[src/rtl/datapath_bus_ctrl_pkg.sv]
// rtl/datapath_bus_ctrl_pkg.sv - shared types and constants for the datapath bus controller
package datapath_bus_ctrl_pkg;

  localparam int WORD_WIDTH_DEF  = 8;
  localparam int NUM_B_SRC_DEF   = 9;
  localparam int NUM_C_DST_DEF   = 9;
  localparam int B_SEL_WIDTH_DEF = 4;
  localparam int UOP_ALU_WIDTH   = 6;
  localparam int UOP_SHIFT_WIDTH = 2;

  typedef enum logic [1:0] {
    ST_IDLE   = 2'd0,
    ST_READ_B = 2'd1,
    ST_EXEC   = 2'd2,
    ST_WRITE  = 2'd3
  } state_e;

  // Function select is the {F0,F1} pair taken from the top of uop_alu
  typedef enum logic [1:0] {
    FN_AND  = 2'b00,
    FN_OR   = 2'b01,
    FN_NOTB = 2'b10,
    FN_ADD  = 2'b11
  } alu_fn_e;

  localparam int ALU_F0   = 5;
  localparam int ALU_F1   = 4;
  localparam int ALU_ENA  = 3;
  localparam int ALU_ENB  = 2;
  localparam int ALU_INVA = 1;
  localparam int ALU_INC  = 0;

  typedef enum logic [1:0] {
    SH_NONE = 2'b00,
    SH_SLL1 = 2'b01,
    SH_SRA1 = 2'b10,
    SH_BOTH = 2'b11
  } shift_e;

endpackage

[src/rtl/datapath_bus_ctrl_if.sv]
// rtl/datapath_bus_ctrl_if.sv - micro-op handshake and register-file B/C bus bundle
interface datapath_bus_ctrl_if
  import datapath_bus_ctrl_pkg::*;
#(
  parameter int WORD_WIDTH  = WORD_WIDTH_DEF,
  parameter int NUM_B_SRC   = NUM_B_SRC_DEF,
  parameter int NUM_C_DST   = NUM_C_DST_DEF,
  parameter int B_SEL_WIDTH = B_SEL_WIDTH_DEF
);
  logic                       uop_valid;
  logic                       uop_ready;
  logic [B_SEL_WIDTH-1:0]     uop_b_sel;
  logic [UOP_ALU_WIDTH-1:0]   uop_alu;
  logic [UOP_SHIFT_WIDTH-1:0] uop_shift;
  logic [NUM_C_DST-1:0]       uop_c_mask;
  logic                       uop_h_write;
  logic [NUM_B_SRC-1:0]       b_read_enable;
  logic [WORD_WIDTH-1:0]      b_bus;
  logic [WORD_WIDTH-1:0]      c_bus;
  logic [NUM_C_DST-1:0]       c_write_enable;

  modport master (
    input  uop_valid, uop_b_sel, uop_alu, uop_shift, uop_c_mask, uop_h_write, b_bus,
    output uop_ready, b_read_enable, c_bus, c_write_enable
  );

  modport slave (
    output uop_valid, uop_b_sel, uop_alu, uop_shift, uop_c_mask, uop_h_write, b_bus,
    input  uop_ready, b_read_enable, c_bus, c_write_enable
  );
endinterface

[src/rtl/datapath_bus_ctrl_alu.sv]
// rtl/datapath_bus_ctrl_alu.sv - combinational ALU, optional shifter and N/Z flags
// Shifter is built only when DATAPATH_BUS_CTRL_SHIFTER_EN is defined.
module datapath_alu
  import datapath_bus_ctrl_pkg::*;
#(
  parameter int WORD_WIDTH = WORD_WIDTH_DEF
) (
  input  logic [WORD_WIDTH-1:0]      h,
  input  logic [WORD_WIDTH-1:0]      b_lat,
  input  logic [UOP_ALU_WIDTH-1:0]   alu,
  input  logic [UOP_SHIFT_WIDTH-1:0] shift,
  output logic [WORD_WIDTH-1:0]      result,
  output logic                       n,
  output logic                       z
);

  logic [WORD_WIDTH-1:0] a_en;
  logic [WORD_WIDTH-1:0] a_op;
  logic [WORD_WIDTH-1:0] b_op;
  logic [WORD_WIDTH-1:0] alu_out;

  always_comb begin
    a_en = alu[ALU_ENA] ? h : '0;
    a_op = alu[ALU_INVA] ? ~a_en : a_en;
    b_op = alu[ALU_ENB] ? b_lat : '0;
    alu_out = '0;
    case (alu_fn_e'({alu[ALU_F0], alu[ALU_F1]}))
      FN_AND:  alu_out = a_op & b_op;
      FN_OR:   alu_out = a_op | b_op;
      FN_NOTB: alu_out = ~b_op;
      FN_ADD:  alu_out = a_op + b_op + WORD_WIDTH'(alu[ALU_INC]);
      default: alu_out = '0;
    endcase
  end

`ifdef DATAPATH_BUS_CTRL_SHIFTER_EN
  always_comb begin
    result = alu_out;
    case (shift_e'(shift))
      SH_SLL1: result = {alu_out[WORD_WIDTH-2:0], 1'b0};
      SH_SRA1: result = {alu_out[WORD_WIDTH-1], alu_out[WORD_WIDTH-1:1]};
      default: result = alu_out;
    endcase
  end
`else
  logic unused_shift;
  assign unused_shift = ^shift;
  assign result = alu_out;
`endif

  assign n = result[WORD_WIDTH-1];
  assign z = (result == '0);

endmodule

[src/rtl/datapath_bus_ctrl.sv]
// rtl/datapath_bus_ctrl.sv - micro-op FSM driving B-bus reads and C-bus writes
// Optional shifter in the ALU is selected by DATAPATH_BUS_CTRL_SHIFTER_EN.
module datapath_bus_ctrl
  import datapath_bus_ctrl_pkg::*;
#(
  parameter int WORD_WIDTH  = WORD_WIDTH_DEF,
  parameter int NUM_B_SRC   = NUM_B_SRC_DEF,
  parameter int NUM_C_DST   = NUM_C_DST_DEF,
  parameter int B_SEL_WIDTH = B_SEL_WIDTH_DEF
) (
  input  logic                clk,
  input  logic                rst_n,
  datapath_bus_ctrl_if.master bus,
  output logic                n_flag,
  output logic                z_flag,
  output logic                done
);

  state_e                     state_q, state_d;
  logic [WORD_WIDTH-1:0]      h_q, h_d;
  logic [WORD_WIDTH-1:0]      b_lat_q, b_lat_d;
  logic [WORD_WIDTH-1:0]      c_bus_q, c_bus_d;
  logic                       n_q, n_d;
  logic                       z_q, z_d;
  logic [B_SEL_WIDTH-1:0]     b_sel_q, b_sel_d;
  logic [UOP_ALU_WIDTH-1:0]   alu_q, alu_d;
  logic [UOP_SHIFT_WIDTH-1:0] shift_q, shift_d;
  logic [NUM_C_DST-1:0]       mask_q, mask_d;
  logic                       h_write_q, h_write_d;

  logic [NUM_B_SRC-1:0]       b_en;
  logic [WORD_WIDTH-1:0]      alu_result;
  logic                       alu_n;
  logic                       alu_z;

  datapath_alu #(
    .WORD_WIDTH(WORD_WIDTH)
  ) u_alu (
    .h      (h_q),
    .b_lat  (b_lat_q),
    .alu    (alu_q),
    .shift  (shift_q),
    .result (alu_result),
    .n      (alu_n),
    .z      (alu_z)
  );

  // Out-of-range selects match no bit, so the enable vector stays all-zero
  always_comb begin
    b_en = '0;
    for (int i = 0; i < NUM_B_SRC; i++) begin
      b_en[i] = (state_q == ST_READ_B) && (int'(b_sel_q) == i);
    end
  end

  always_comb begin
    state_d   = state_q;
    h_d       = h_q;
    b_lat_d   = b_lat_q;
    c_bus_d   = c_bus_q;
    n_d       = n_q;
    z_d       = z_q;
    b_sel_d   = b_sel_q;
    alu_d     = alu_q;
    shift_d   = shift_q;
    mask_d    = mask_q;
    h_write_d = h_write_q;
    case (state_q)
      ST_IDLE: begin
        if (bus.uop_valid) begin
          b_sel_d   = bus.uop_b_sel;
          alu_d     = bus.uop_alu;
          shift_d   = bus.uop_shift;
          mask_d    = bus.uop_c_mask;
          h_write_d = bus.uop_h_write;
          state_d   = ST_READ_B;
        end
      end
      ST_READ_B: begin
        b_lat_d = (|b_en) ? bus.b_bus : '0;
        state_d = ST_EXEC;
      end
      ST_EXEC: begin
        c_bus_d = alu_result;
        n_d     = alu_n;
        z_d     = alu_z;
        state_d = ST_WRITE;
      end
      ST_WRITE: begin
        if (h_write_q) begin
          h_d = c_bus_q;
        end
        state_d = ST_IDLE;
      end
      default: state_d = ST_IDLE;
    endcase
  end

  always_ff @(posedge clk or negedge rst_n) begin
    if (!rst_n) begin
      state_q   <= ST_IDLE;
      h_q       <= '0;
      b_lat_q   <= '0;
      c_bus_q   <= '0;
      n_q       <= 1'b0;
      z_q       <= 1'b0;
      b_sel_q   <= '0;
      alu_q     <= '0;
      shift_q   <= '0;
      mask_q    <= '0;
      h_write_q <= 1'b0;
    end else begin
      state_q   <= state_d;
      h_q       <= h_d;
      b_lat_q   <= b_lat_d;
      c_bus_q   <= c_bus_d;
      n_q       <= n_d;
      z_q       <= z_d;
      b_sel_q   <= b_sel_d;
      alu_q     <= alu_d;
      shift_q   <= shift_d;
      mask_q    <= mask_d;
      h_write_q <= h_write_d;
    end
  end

  assign bus.uop_ready      = (state_q == ST_IDLE);
  assign bus.b_read_enable  = b_en;
  assign bus.c_bus          = c_bus_q;
  assign bus.c_write_enable = (state_q == ST_WRITE) ? mask_q : '0;
  assign done               = (state_q == ST_WRITE);
  assign n_flag             = n_q;
  assign z_flag             = z_q;

endmodule

[src/flat_wrapper.sv]
// flat-port wrapper written by rule: the top's interface ports become plain ports
module datapath_bus_ctrl_flat import datapath_bus_ctrl_pkg::*;
#(
  parameter int WORD_WIDTH  = WORD_WIDTH_DEF,
  parameter int NUM_B_SRC   = NUM_B_SRC_DEF,
  parameter int NUM_C_DST   = NUM_C_DST_DEF,
  parameter int B_SEL_WIDTH = B_SEL_WIDTH_DEF
)
  (clk, rst_n, n_flag, z_flag, done, bus_uop_valid, bus_uop_b_sel, bus_uop_alu, bus_uop_shift, bus_uop_c_mask, bus_uop_h_write, bus_b_bus, bus_uop_ready, bus_b_read_enable, bus_c_bus, bus_c_write_enable);
  datapath_bus_ctrl_if #(.WORD_WIDTH(WORD_WIDTH), .NUM_B_SRC(NUM_B_SRC), .NUM_C_DST(NUM_C_DST), .B_SEL_WIDTH(B_SEL_WIDTH)) bus_i ();
  input  logic clk;
  input  logic rst_n;
  output logic n_flag;
  output logic z_flag;
  output logic done;
  input wire logic [$bits(bus_i.uop_valid)-1:0] bus_uop_valid;
  input wire logic [$bits(bus_i.uop_b_sel)-1:0] bus_uop_b_sel;
  input wire logic [$bits(bus_i.uop_alu)-1:0] bus_uop_alu;
  input wire logic [$bits(bus_i.uop_shift)-1:0] bus_uop_shift;
  input wire logic [$bits(bus_i.uop_c_mask)-1:0] bus_uop_c_mask;
  input wire logic [$bits(bus_i.uop_h_write)-1:0] bus_uop_h_write;
  input wire logic [$bits(bus_i.b_bus)-1:0] bus_b_bus;
  output wire logic [$bits(bus_i.uop_ready)-1:0] bus_uop_ready;
  output wire logic [$bits(bus_i.b_read_enable)-1:0] bus_b_read_enable;
  output wire logic [$bits(bus_i.c_bus)-1:0] bus_c_bus;
  output wire logic [$bits(bus_i.c_write_enable)-1:0] bus_c_write_enable;
  assign bus_i.uop_valid = bus_uop_valid;
  assign bus_i.uop_b_sel = bus_uop_b_sel;
  assign bus_i.uop_alu = bus_uop_alu;
  assign bus_i.uop_shift = bus_uop_shift;
  assign bus_i.uop_c_mask = bus_uop_c_mask;
  assign bus_i.uop_h_write = bus_uop_h_write;
  assign bus_i.b_bus = bus_b_bus;
  assign bus_uop_ready = bus_i.uop_ready;
  assign bus_b_read_enable = bus_i.b_read_enable;
  assign bus_c_bus = bus_i.c_bus;
  assign bus_c_write_enable = bus_i.c_write_enable;
  datapath_bus_ctrl #(.WORD_WIDTH(WORD_WIDTH), .NUM_B_SRC(NUM_B_SRC), .NUM_C_DST(NUM_C_DST), .B_SEL_WIDTH(B_SEL_WIDTH)) u_core (.clk(clk), .rst_n(rst_n), .bus(bus_i), .n_flag(n_flag), .z_flag(z_flag), .done(done));
endmodule
[config.mk]
export PLATFORM = asap7
export DESIGN_NAME = datapath_bus_ctrl_flat
export DESIGN_NICKNAME = d
export VERILOG_FILES = /design/src/rtl/datapath_bus_ctrl_pkg.sv /design/src/rtl/datapath_bus_ctrl_if.sv /design/src/rtl/datapath_bus_ctrl_alu.sv /design/src/rtl/datapath_bus_ctrl.sv /design/src/flat_wrapper.sv
export SDC_FILE = /design/constraint.sdc
export NUM_CORES = 1
export LEC_CHECK = 0
export BUFFER_PORTS_ARGS = -buffer_cell BUFx2_ASAP7_75t_R
export CELL_PAD_IN_SITES_DETAIL_PLACEMENT = 1
export CELL_PAD_IN_SITES_GLOBAL_PLACEMENT = 1
export CORE_ASPECT_RATIO = 1.5
export CORE_MARGIN = 2.5
export CORE_UTILIZATION = 47
export CORNER = TC
export CTS_BUF_LIST = BUFx8_ASAP7_75t_R
export CTS_CLUSTER_SIZE = 16
export DETAILED_ROUTE_END_ITERATION = 7
export PLACE_DENSITY = 0.84
export SLEW_MARGIN = 15
export SYNTH_ARGS = -nofsm -noshare
export SYNTH_HDL_FRONTEND = slang
export SYNTH_HIERARCHICAL = 1
export SYNTH_MINIMUM_KEEP_SIZE = 0
export SYNTH_SLANG_ARGS = --single-unit
[constraint.sdc]
# times in ps, capacitances in fF
create_clock -name clk -period 630 [get_ports clk]
set_input_delay 157.5 -clock clk [delete_from_list [all_inputs] [get_ports clk]]
set_output_delay 157.5 -clock clk [all_outputs]
set_load 10 [all_outputs]
==> results.sh, run 1 <==
export IMPL_status="finished clean"
export IMPL_coreArea_um2=101
export IMPL_ant_nets=0
export IMPL_vias=3601
export IMPL_grt_pass1_wl_um=1810
export IMPL_cp_start_kind="flip-flop"
export IMPL_ctsResizeCount=0
export IMPL_total_power_w=0.000815
export IMPL_fin_ws_ps=111
export IMPL_syn_area_um2=49.6
export IMPL_h_tree_depth=2
export IMPL_rrSetupSlack_ps=111
export IMPL_synth_cells=378
export IMPL_reg2reg_to="u_core/z_flag"
export IMPL_fin_setup_tns_ps=0
export IMPL_grt_pass1_vias=3577
export IMPL_max_freq_mhz=1930
export IMPL_ctsRootBufferMaster="BUFx8"
export IMPL_clock_skew_ps=2.83
export IMPL_cts_setup_buffers=0
export IMPL_hold_path_depth=2
export IMPL_p_per_area_nw_per_um2=14200
export IMPL_fin_area_um2=57.6
export IMPL_drive_gt1_share_pct=35.5
export IMPL_hold_class="flip-flop to flip-flop"
export IMPL_wire_per_inst_um=2.03
export IMPL_critPathKind="flip-flop to flip-flop"
export IMPL_final_min_clock_period_ps=519
export IMPL_num_rows=45
export IMPL_route_detailed_drc=0
export IMPL_ir_worst_vdd_mv=2.82
export IMPL_cp_end_kind="flip-flop"
export IMPL_place_inst=556
export IMPL_routed_via_density=6.40
export IMPL_tightest_slew_ps=217
export IMPL_critPathMaxFanout=8
export IMPL_routed_wl_um=1140
export IMPL_ioPinCount=63
export IMPL_m2_length_um=335
export IMPL_dr_wl_m3_um=633
export IMPL_regArea_um2=18.2
export IMPL_nets=508
export IMPL_cap_violations=0
export IMPL_gp_congestion=0.589
export IMPL_pre_cts_slack_ps=113
export IMPL_fin_crit_sh_pct=82.4
export IMPL_grt_overflow=0
export IMPL_die_w_um=13.4
export IMPL_cts_buffer_depth=2
export IMPL_wl_m4_um=124
export IMPL_drt_iter0_markers=94
export IMPL_n_antenna_cell=0
export IMPL_start_util_pct=49.1
export IMPL_fillerInstances=773
export IMPL_worstPathRequired_ps=663
export IMPL_arrival_ps=552
export IMPL_area_growth_pct=16.0
export IMPL_relSlewSlack_pct=32.2
export IMPL_numPortBuffers=60
export IMPL_top_layer_used="M5"
export IMPL_rsz0062_at_grt="false"
export IMPL_reg2reg_from="u_core/alu_q[3]"
export IMPL_hold_viol_final=0
export IMPL_stdcell_count=563
export IMPL_postCtsHoldBufs=0
export IMPL_path_clk_slew_ps=18
export IMPL_cts_buffers=5
export IMPL_place_hpwl_um=917
export IMPL_worstHoldStart="u_core/z_flag"
export IMPL_multi_input_area_um2=26.8
export IMPL_avgSynthCellArea_um2=0.131
export IMPL_cts_num_sinks=48
export IMPL_setup_viol=0
export IMPL_clkLatencyLatePin_ps=50
export IMPL_ys_warn_count=34
export IMPL_dr_pass1_iters=4
export IMPL_grt_start_max_net_pins=49
export IMPL_die_height_um=17.6
export IMPL_drv_slew=0
export IMPL_dpl_instance_area_um2=56.6
export IMPL_holdPathEnd="u_core/z_flag"
export IMPL_dieArea_um2=236
export IMPL_power_leakage_nw=38.4
export IMPL_rr_worst_depth=15
export IMPL_grt_usage_pct=5.93
export IMPL_cts_tree="done"
==> sequential cells by signal (all words and copies together), names as in the netlist <==
name / cells
u_core/n_flag: 1
u_core/alu_q: 6
u_core/z_flag: 1
u_core/h_write_q: 1
u_core/bus.c_bus: 8
u_core/b_sel_q: 4
u_core/mask_q: 9
u_core/state_q: 2
u_core/b_lat_q: 8
u_core/h_q: 8
==> where the power goes <==
part | switching, W | internal, W
Clock | 0.0000303 | 0.0000284
Combinational | 0.000322 | 0.000241
Sequential | 0.0000373 | 0.000155
Total | 0.000390 | 0.000425
==> metrics by stage <==
| step | hold WS [ps] | util (%) |
|---|---|---|
| floorplan | 70.1 | - |
| global placement | 69.9 | 56.0 |
| detailed placement | 72.3 | 56.0 |
| CTS | 72.4 | 57.0 |
| global route | 74.5 | 57.0 |
| finish | 71.2 | 57.0 |
==> worst max-delay path by stage <==
stage	startpoint	to	slack, ps
after detailed placement	u_core/alu_q[3]	u_core/z_flag	113
final	u_core/alu_q[3]	u_core/z_flag	111
after global routing	u_core/alu_q[3]	u_core/z_flag	91
after global placement	u_core/alu_q[3]	u_core/z_flag	120
after floorplan	u_core/alu_q[2]	u_core/z_flag	137
after CTS	u_core/alu_q[3]	u_core/z_flag	111
==> per-layer routing <==
metal | vias up | track usage (%)
M1 | 1409 | -
M2 | 2008 | 9.64
M3 | 151 | 13.6
M4 | 33 | 3.62
M5 | 0 | 1.71
M6 | 0 | 0
M7 | - | 0
==> cell usage in the layout, fill, tap and decap left out, types with 2 or more instances in the layout <==
cell / count
OR5x1: 3
INVx2: 2
AO211x2: 3
FAx1: 2
BUFx8: 5
AO32x1: 2
AND4x2: 2
AND2x2: 11
AND3x1: 22
AO21x1: 34
OR2x2: 10
XNOR2x2: 9
NAND2x1: 28
OR4x2: 2
INVx1: 49
TIEHIx1: 48
AND4x1: 11
XOR2x2: 5
AO21x2: 17
AOI211x1: 3
AND5x1: 5
BUFx2: 60
OA211x2: 13
OAI21x1: 3
MAJx2: 8
OR3x1: 5
NOR2x1: 38
BUFx3: 3
OA21x2: 13
DFFASRHQNx1: 48
==> final cells by class <==
class,count,share of cell area (%)
Tap cell,90,4.56
Timing Repair Buffer,63,8.05
Clock buffer,5,1.52
Multi-Input combinational cell,257,46.5
Sequential cell,48,31.6
Clock inverter,2,0.253
Tie cell,48,3.65
Inverter,50,3.82
==> critical path, cell delays in order, from the launching register on <==
cell	delay, ps
DFFASRHQNx1	65
INVx1	46
NAND2x1	18
XNOR2x2	36
FAx1	21
INVx1	20
FAx1	29
MAJx2	42
AO21x2	32
AND3x1	18
OA211x2	31
OR4x2	49
OR5x1	42
NOR2x1	12
AND3x1	24
AO21x1	17
No activity file was read; power rests on OpenSTA's default activity.
==> inputs of run 2 (changes only) <==
- clock period: 630 -> 480 ps (I/O delays scaled with it)
==> run 2 against run 1 <==
Final area increased by 1.9%. Fmax increased by 12%. Worst setup slack got worse by 95 ps. Non-clock buffer count increased by 9. Critical path type unchanged. Total power increased by 35%. Worst hold slack worse by 1.5 ps. Largest cell class unchanged.
==> results.sh, run 2 (synthesis gave the netlist of run 1 again) <==
export IMPL_dr_pass1_iters=4
export IMPL_hold_viol_final=0
export IMPL_final_min_clock_period_ps=464
export IMPL_arrival_ps=497
export IMPL_fin_setup_tns_ps=0
export IMPL_cp_end_kind="flip-flop"
export IMPL_start_util_pct=49.1
export IMPL_cts_buffer_depth=2
export IMPL_place_hpwl_um=934
export IMPL_cts_num_sinks=48
export IMPL_routed_via_density=6.40
export IMPL_route_detailed_drc=0
export IMPL_ant_nets=0
export IMPL_clkPwrFrac_pct=7.5
export IMPL_intPower_w=0.000578
export IMPL_fin_crit_sh_pct=96.6
export IMPL_pre_cts_slack_ps=4.45
export IMPL_cts_tree="done"
export IMPL_area_growth_pct=18.2
export IMPL_cts_buffers=5
export IMPL_clkLatencyLatePin_ps=50
export IMPL_grt_pass1_vias=3704
export IMPL_status="finished clean"
export IMPL_tightest_slew_ps=233
export IMPL_cts_setup_buffers=0
export IMPL_ctsRootBufferMaster="BUFx8"
export IMPL_routed_wl_um=1150
export IMPL_die_height_um=17.6
export IMPL_regMostFlops="u_core/mask_q"
export IMPL_num_rows=45
export IMPL_grt_overflow=0
export IMPL_die_w_um=13.4
export IMPL_cp_start_kind="flip-flop"
export IMPL_numPortBuffers=60
export IMPL_n_antenna_cell=0
export IMPL_nets=517
export IMPL_wire_per_inst_um=2.01
export IMPL_gp_congestion=0.588
export IMPL_rsz0062_at_grt="false"
export IMPL_dieArea_um2=236
export IMPL_max_freq_mhz=2160
export IMPL_clock_skew_ps=2.74
export IMPL_swShare_pct=47.4
export IMPL_ioPinCount=63
export IMPL_p_seq_share_pct=22.2
export IMPL_h_tree_depth=2
export IMPL_layout_common_cells="BUFx2, INVx1, DFFASRHQNx1, TIEHIx1, NOR2x1"
export IMPL_vias=3667
export IMPL_grt_usage_pct=6.04
export IMPL_postCtsHoldBufs=0
export IMPL_p_per_area_nw_per_um2=18700
export IMPL_switching_power_w=0.000520
export IMPL_coreArea_um2=101
export IMPL_power_leakage_nw=40.1
export IMPL_total_power_w=0.00110
export IMPL_final_common_cell="BUFx2"
export IMPL_drt_iter0_markers=122
export IMPL_critPathMaxFanout=3
export IMPL_ctsResizeCount=0
export IMPL_fin_ws_ps=16.4
export IMPL_ir_worst_vdd_mv=3.76
export IMPL_cap_violations=0
export IMPL_setup_viol=0
export IMPL_critPathKind="flip-flop to flip-flop"
export IMPL_path_clk_slew_ps=19
export IMPL_largest_register_ffs=9
export IMPL_worstPathRequired_ps=513
export IMPL_grt_pass1_wl_um=1850
export IMPL_drive_gt1_share_pct=37.1
export IMPL_hold_class="flip-flop to flip-flop"
export IMPL_p_comb_share_pct=70.3
export IMPL_relSlewSlack_pct=27.1
export IMPL_grt_start_max_net_pins=49
export IMPL_drv_slew=0
run 2: stage by stage:
stage	instances	area, µm²	util [%]	hold slack, ps
2_1_floorplan	425	51.9	-	70.1
3_3_place_gp	563	57.4	56.8	69.8
3_5_place_dp	563	57.4	56.8	70.4
4_1_cts	571	58.5	57.9	70.2
5_1_grt	573	58.7	58.1	74.3
6_report	573	58.7	58.1	69.7
run 2: cell type report:
type,count,area [µm²]
Tie cell,48,2.10
Multi-Input combinational cell,257,26.9
Timing Repair Buffer,72,5.54
Clock inverter,3,0.277
Tap cell,90,2.62
Fill cell,761,42.4
Clock buffer,5,0.875
Sequential cell,48,18.2
Inverter,50,2.22
run 2: path summary, 6_finish.rpt:
| kind | start | to | slack (ps) | cells after the start |
|---|---|---|---|---|
| setup / recovery | u_core/alu_q[3] | u_core/z_flag | 16 | 15 |
| hold / removal | u_core/n_flag | u_core/n_flag | 70 | 2 |
| setup reg to reg | u_core/alu_q[3] | u_core/z_flag | 16 | 15 |
| hold reg to reg | u_core/n_flag | u_core/n_flag | 70 | 2 |
| max in group asynchronous | rst_n | u_core/state_q[0] | 323 | 1 |
| min in group asynchronous | rst_n | u_core/b_lat_q[1] | 103 | 1 |
run 2: power groups by stage:
stage	Sequential (W)	Combinational [W]	Clock, W
6_report	0.000244	0.000772	0.0000825
5_1_grt	0.000248	0.000807	0.0000863
4_1_cts	0.000245	0.000769	0.0000830
3_5_place_dp	0.000247	0.000767	0
3_3_place_gp	0.000246	0.000753	0
2_1_floorplan	0.000237	0.000695	0
run 2: critical path: stages, from the launching register on:
cell and delay (ps):
DFFASRHQNx1 62, INVx1 18, NAND2x1 12, XNOR2x2 34, FAx1 18, INVx1 20, FAx1 25, MAJx2 34
AO21x2 29, AND3x1 18, OA211x2 30, OR4x2 48, OR5x1 42, NOR2x1 12, AND3x1 25, AO21x1 16
run 2: routing by layer:
metal	GRT usage, %	part of all wire (%)	wire length, µm
M2	9.58	30	342
M3	13.9	55	629
M4	3.67	11	125
M5	1.97	4.8	55
M6	0	0	0
M7	0	0	0
==> inputs of run 3 (changes only) <==
- PLACE_DENSITY: 0.84 -> not set
- PLACE_DENSITY_LB_ADDON: not set -> 0.1
==> run 3 against run 2 <==
Critical path depth unchanged. Via count is 0.63% lower. Clock-buffer cell count is 1 higher. Flip-flop and latch count stayed put. Sequential share of layout area down 0.092 points. Sequential power about the same. Final cell count rose by 0.17%. Critical path type unchanged. Highest routed layer unchanged.
==> results.sh, run 3 (synthesis gave the netlist of run 1 again) <==
export IMPL_dieArea_um2=236
export IMPL_grt_start_max_net_pins=49
export IMPL_dpl_instance_area_um2=57.5
export IMPL_pre_cts_slack_ps=6.50
export IMPL_worstPathRequired_ps=513
export IMPL_gr_usage_m2_pct=9.71
export IMPL_grtUsagem4_pct=3.24
export IMPL_cp_start_kind="flip-flop"
export IMPL_area_growth_pct=18.6
export IMPL_ant_nets=0
export IMPL_drt_iter0_markers=97
export IMPL_cts_buffer_depth=2
export IMPL_critPathKind="flip-flop to flip-flop"
export IMPL_path_clk_slew_ps=19
export IMPL_cts_buffers=5
export IMPL_p_per_area_nw_per_um2=18700
export IMPL_cp_slowest_cell="DFFASRHQNx1"
export IMPL_grt_busiest_layer="M3"
export IMPL_hold_ws_ps=70.2
export IMPL_h_tree_depth=2
export IMPL_cp_end_kind="flip-flop"
export IMPL_final_min_clock_period_ps=464
export IMPL_crit_buf_inv=2
export IMPL_power_leakage_nw=40.3
export IMPL_gp_congestion=0.579
export IMPL_postCtsHoldBufs=0
export IMPL_dr_pass1_iters=3
export IMPL_die_height_um=17.6
export IMPL_grt_overflow=0
export IMPL_crit_family="simple AND/OR/NAND/NOR gates"
export IMPL_grtUsagem3_pct=13.5
export IMPL_numPortBuffers=60
export IMPL_start_util_pct=49.1
export IMPL_drive_gt1_share_pct=37.4
export IMPL_nets=518
export IMPL_critPathMaxFanout=3
export IMPL_ioPinCount=63
export IMPL_setup_viol=0
export IMPL_vias=3644
export IMPL_drv_slew=0
export IMPL_routed_via_density=6.35
export IMPL_grt_pass1_vias=3660
export IMPL_die_w_um=13.4
export IMPL_hold_class="flip-flop to flip-flop"
export IMPL_max_freq_mhz=2150
export IMPL_grt_usage_pct=5.88
export IMPL_clock_skew_ps=3.68
export IMPL_critical_path_cell_chain="INVx2 > NAND2x1 > XNOR2x2 > FAx1 > INVx1 > FAx1 > MAJx2 > AO21x2 > AND3x1 > OA211x2 > OR4x2 > OR5x1 > NOR2x1 > AND3x1 > AO21x1"
export IMPL_clkLatencyLatePin_ps=50
export IMPL_max_stage_delay_ps=67
export IMPL_layout_common_cells="BUFx2, DFFASRHQNx1, TIEHIx1"
export IMPL_hold_viol_final=0
export IMPL_routed_wl_um=1140
export IMPL_cap_violations=0
export IMPL_final_common_cell="BUFx2"
export IMPL_n_antenna_cell=0
export IMPL_fin_area_um2=58.9
export IMPL_grt_pass1_wl_um=1800
export IMPL_cts_tree="done"
export IMPL_ir_worst_vdd_mv=3.59
export IMPL_ctsRootBufferMaster="BUFx8"
export IMPL_coreArea_um2=101
export IMPL_fin_crit_sh_pct=96.7
export IMPL_cts_num_sinks=48
export IMPL_wire_per_inst_um=1.98
export IMPL_tightest_slew_ps=238
export IMPL_arrival_ps=497
export IMPL_fin_ws_ps=15.8
export IMPL_largest_register_ffs=9
export IMPL_route_detailed_drc=0
export IMPL_num_rows=45
export IMPL_place_hpwl_um=923
export IMPL_relSlewSlack_pct=25.7
export IMPL_regMostFlops="u_core/mask_q"
export IMPL_status="finished clean"
run 3: cell count changes in the layout (fill, tap and decap cells not counted), sizes merged:
| cell | previous run | this run |
|---|---|---|
| INV | 53 | 52 |
| BUF | 77 | 79 |
run 3: metal layers:
layer / wire length, µm / vias up
M7: 0 / -
M6: 0 / 0
M2: 349 / 2033
M4: 108 / 46
M5: 50 / 0
M3: 629 / 136
M1: - / 1429
run 3: path summary, 6_finish.rpt:
| path | start | slack, ps | cells after the start | to |
|---|---|---|---|---|
| max | u_core/alu_q[3] | 16 | 15 | u_core/z_flag |
| min | u_core/z_flag | 70 | 2 | u_core/z_flag |
| max reg2reg | u_core/alu_q[3] | 16 | 15 | u_core/z_flag |
| min reg2reg | u_core/z_flag | 70 | 2 | u_core/z_flag |
| max in group asynchronous | rst_n | 323 | 1 | u_core/state_q[0] |
| min in group asynchronous | rst_n | 102 | 1 | u_core/b_lat_q[3] |
run 3: cell type report:
class,instances,area [µm²]
inverter,50,2.23
timing repair buffer,73,5.63
sequential,48,18.2
tie,48,2.10
clock inverter,2,0.175
tap,90,2.62
fill,790,42.2
clock buffer,6,1.05
multi-input combinational,257,26.9
run 3: per-stage QoR:
stage	std cells	util (%)	total power (W)	TNS, ps
global route	574	58.3	0.00114	-0.825
finish	574	58.3	0.00110	0
detailed placement	565	56.9	0.00102	0
CTS	573	58.2	0.00110	0
floorplan	425	-	0.000932	-5.04
global placement	565	56.9	0.00100	0
run 3: power breakdown:
part           internal, W  switching [W]  total (W)  leakage (nW)
clock            0.0000447      0.0000413  0.0000860          1.64
combinational     0.000335       0.000435   0.000770          30.4
sequential        0.000204      0.0000398   0.000244          8.31
total             0.000583       0.000516    0.00110          40.3
run 3: timing repair:
item | 4_1_cts | 5_1_grt
setup buffers | 0 | 1
endpoints found under the setup margin | 0 | 1
gates resized for setup | 0 | 1
run 3: tightest hold or removal path, delay by kind of cell, from the launching register on:
kind / cells / cell delay (ps)
flops: 1 / 54
compound gates: 1 / 21
buf+inv: 1 / 10
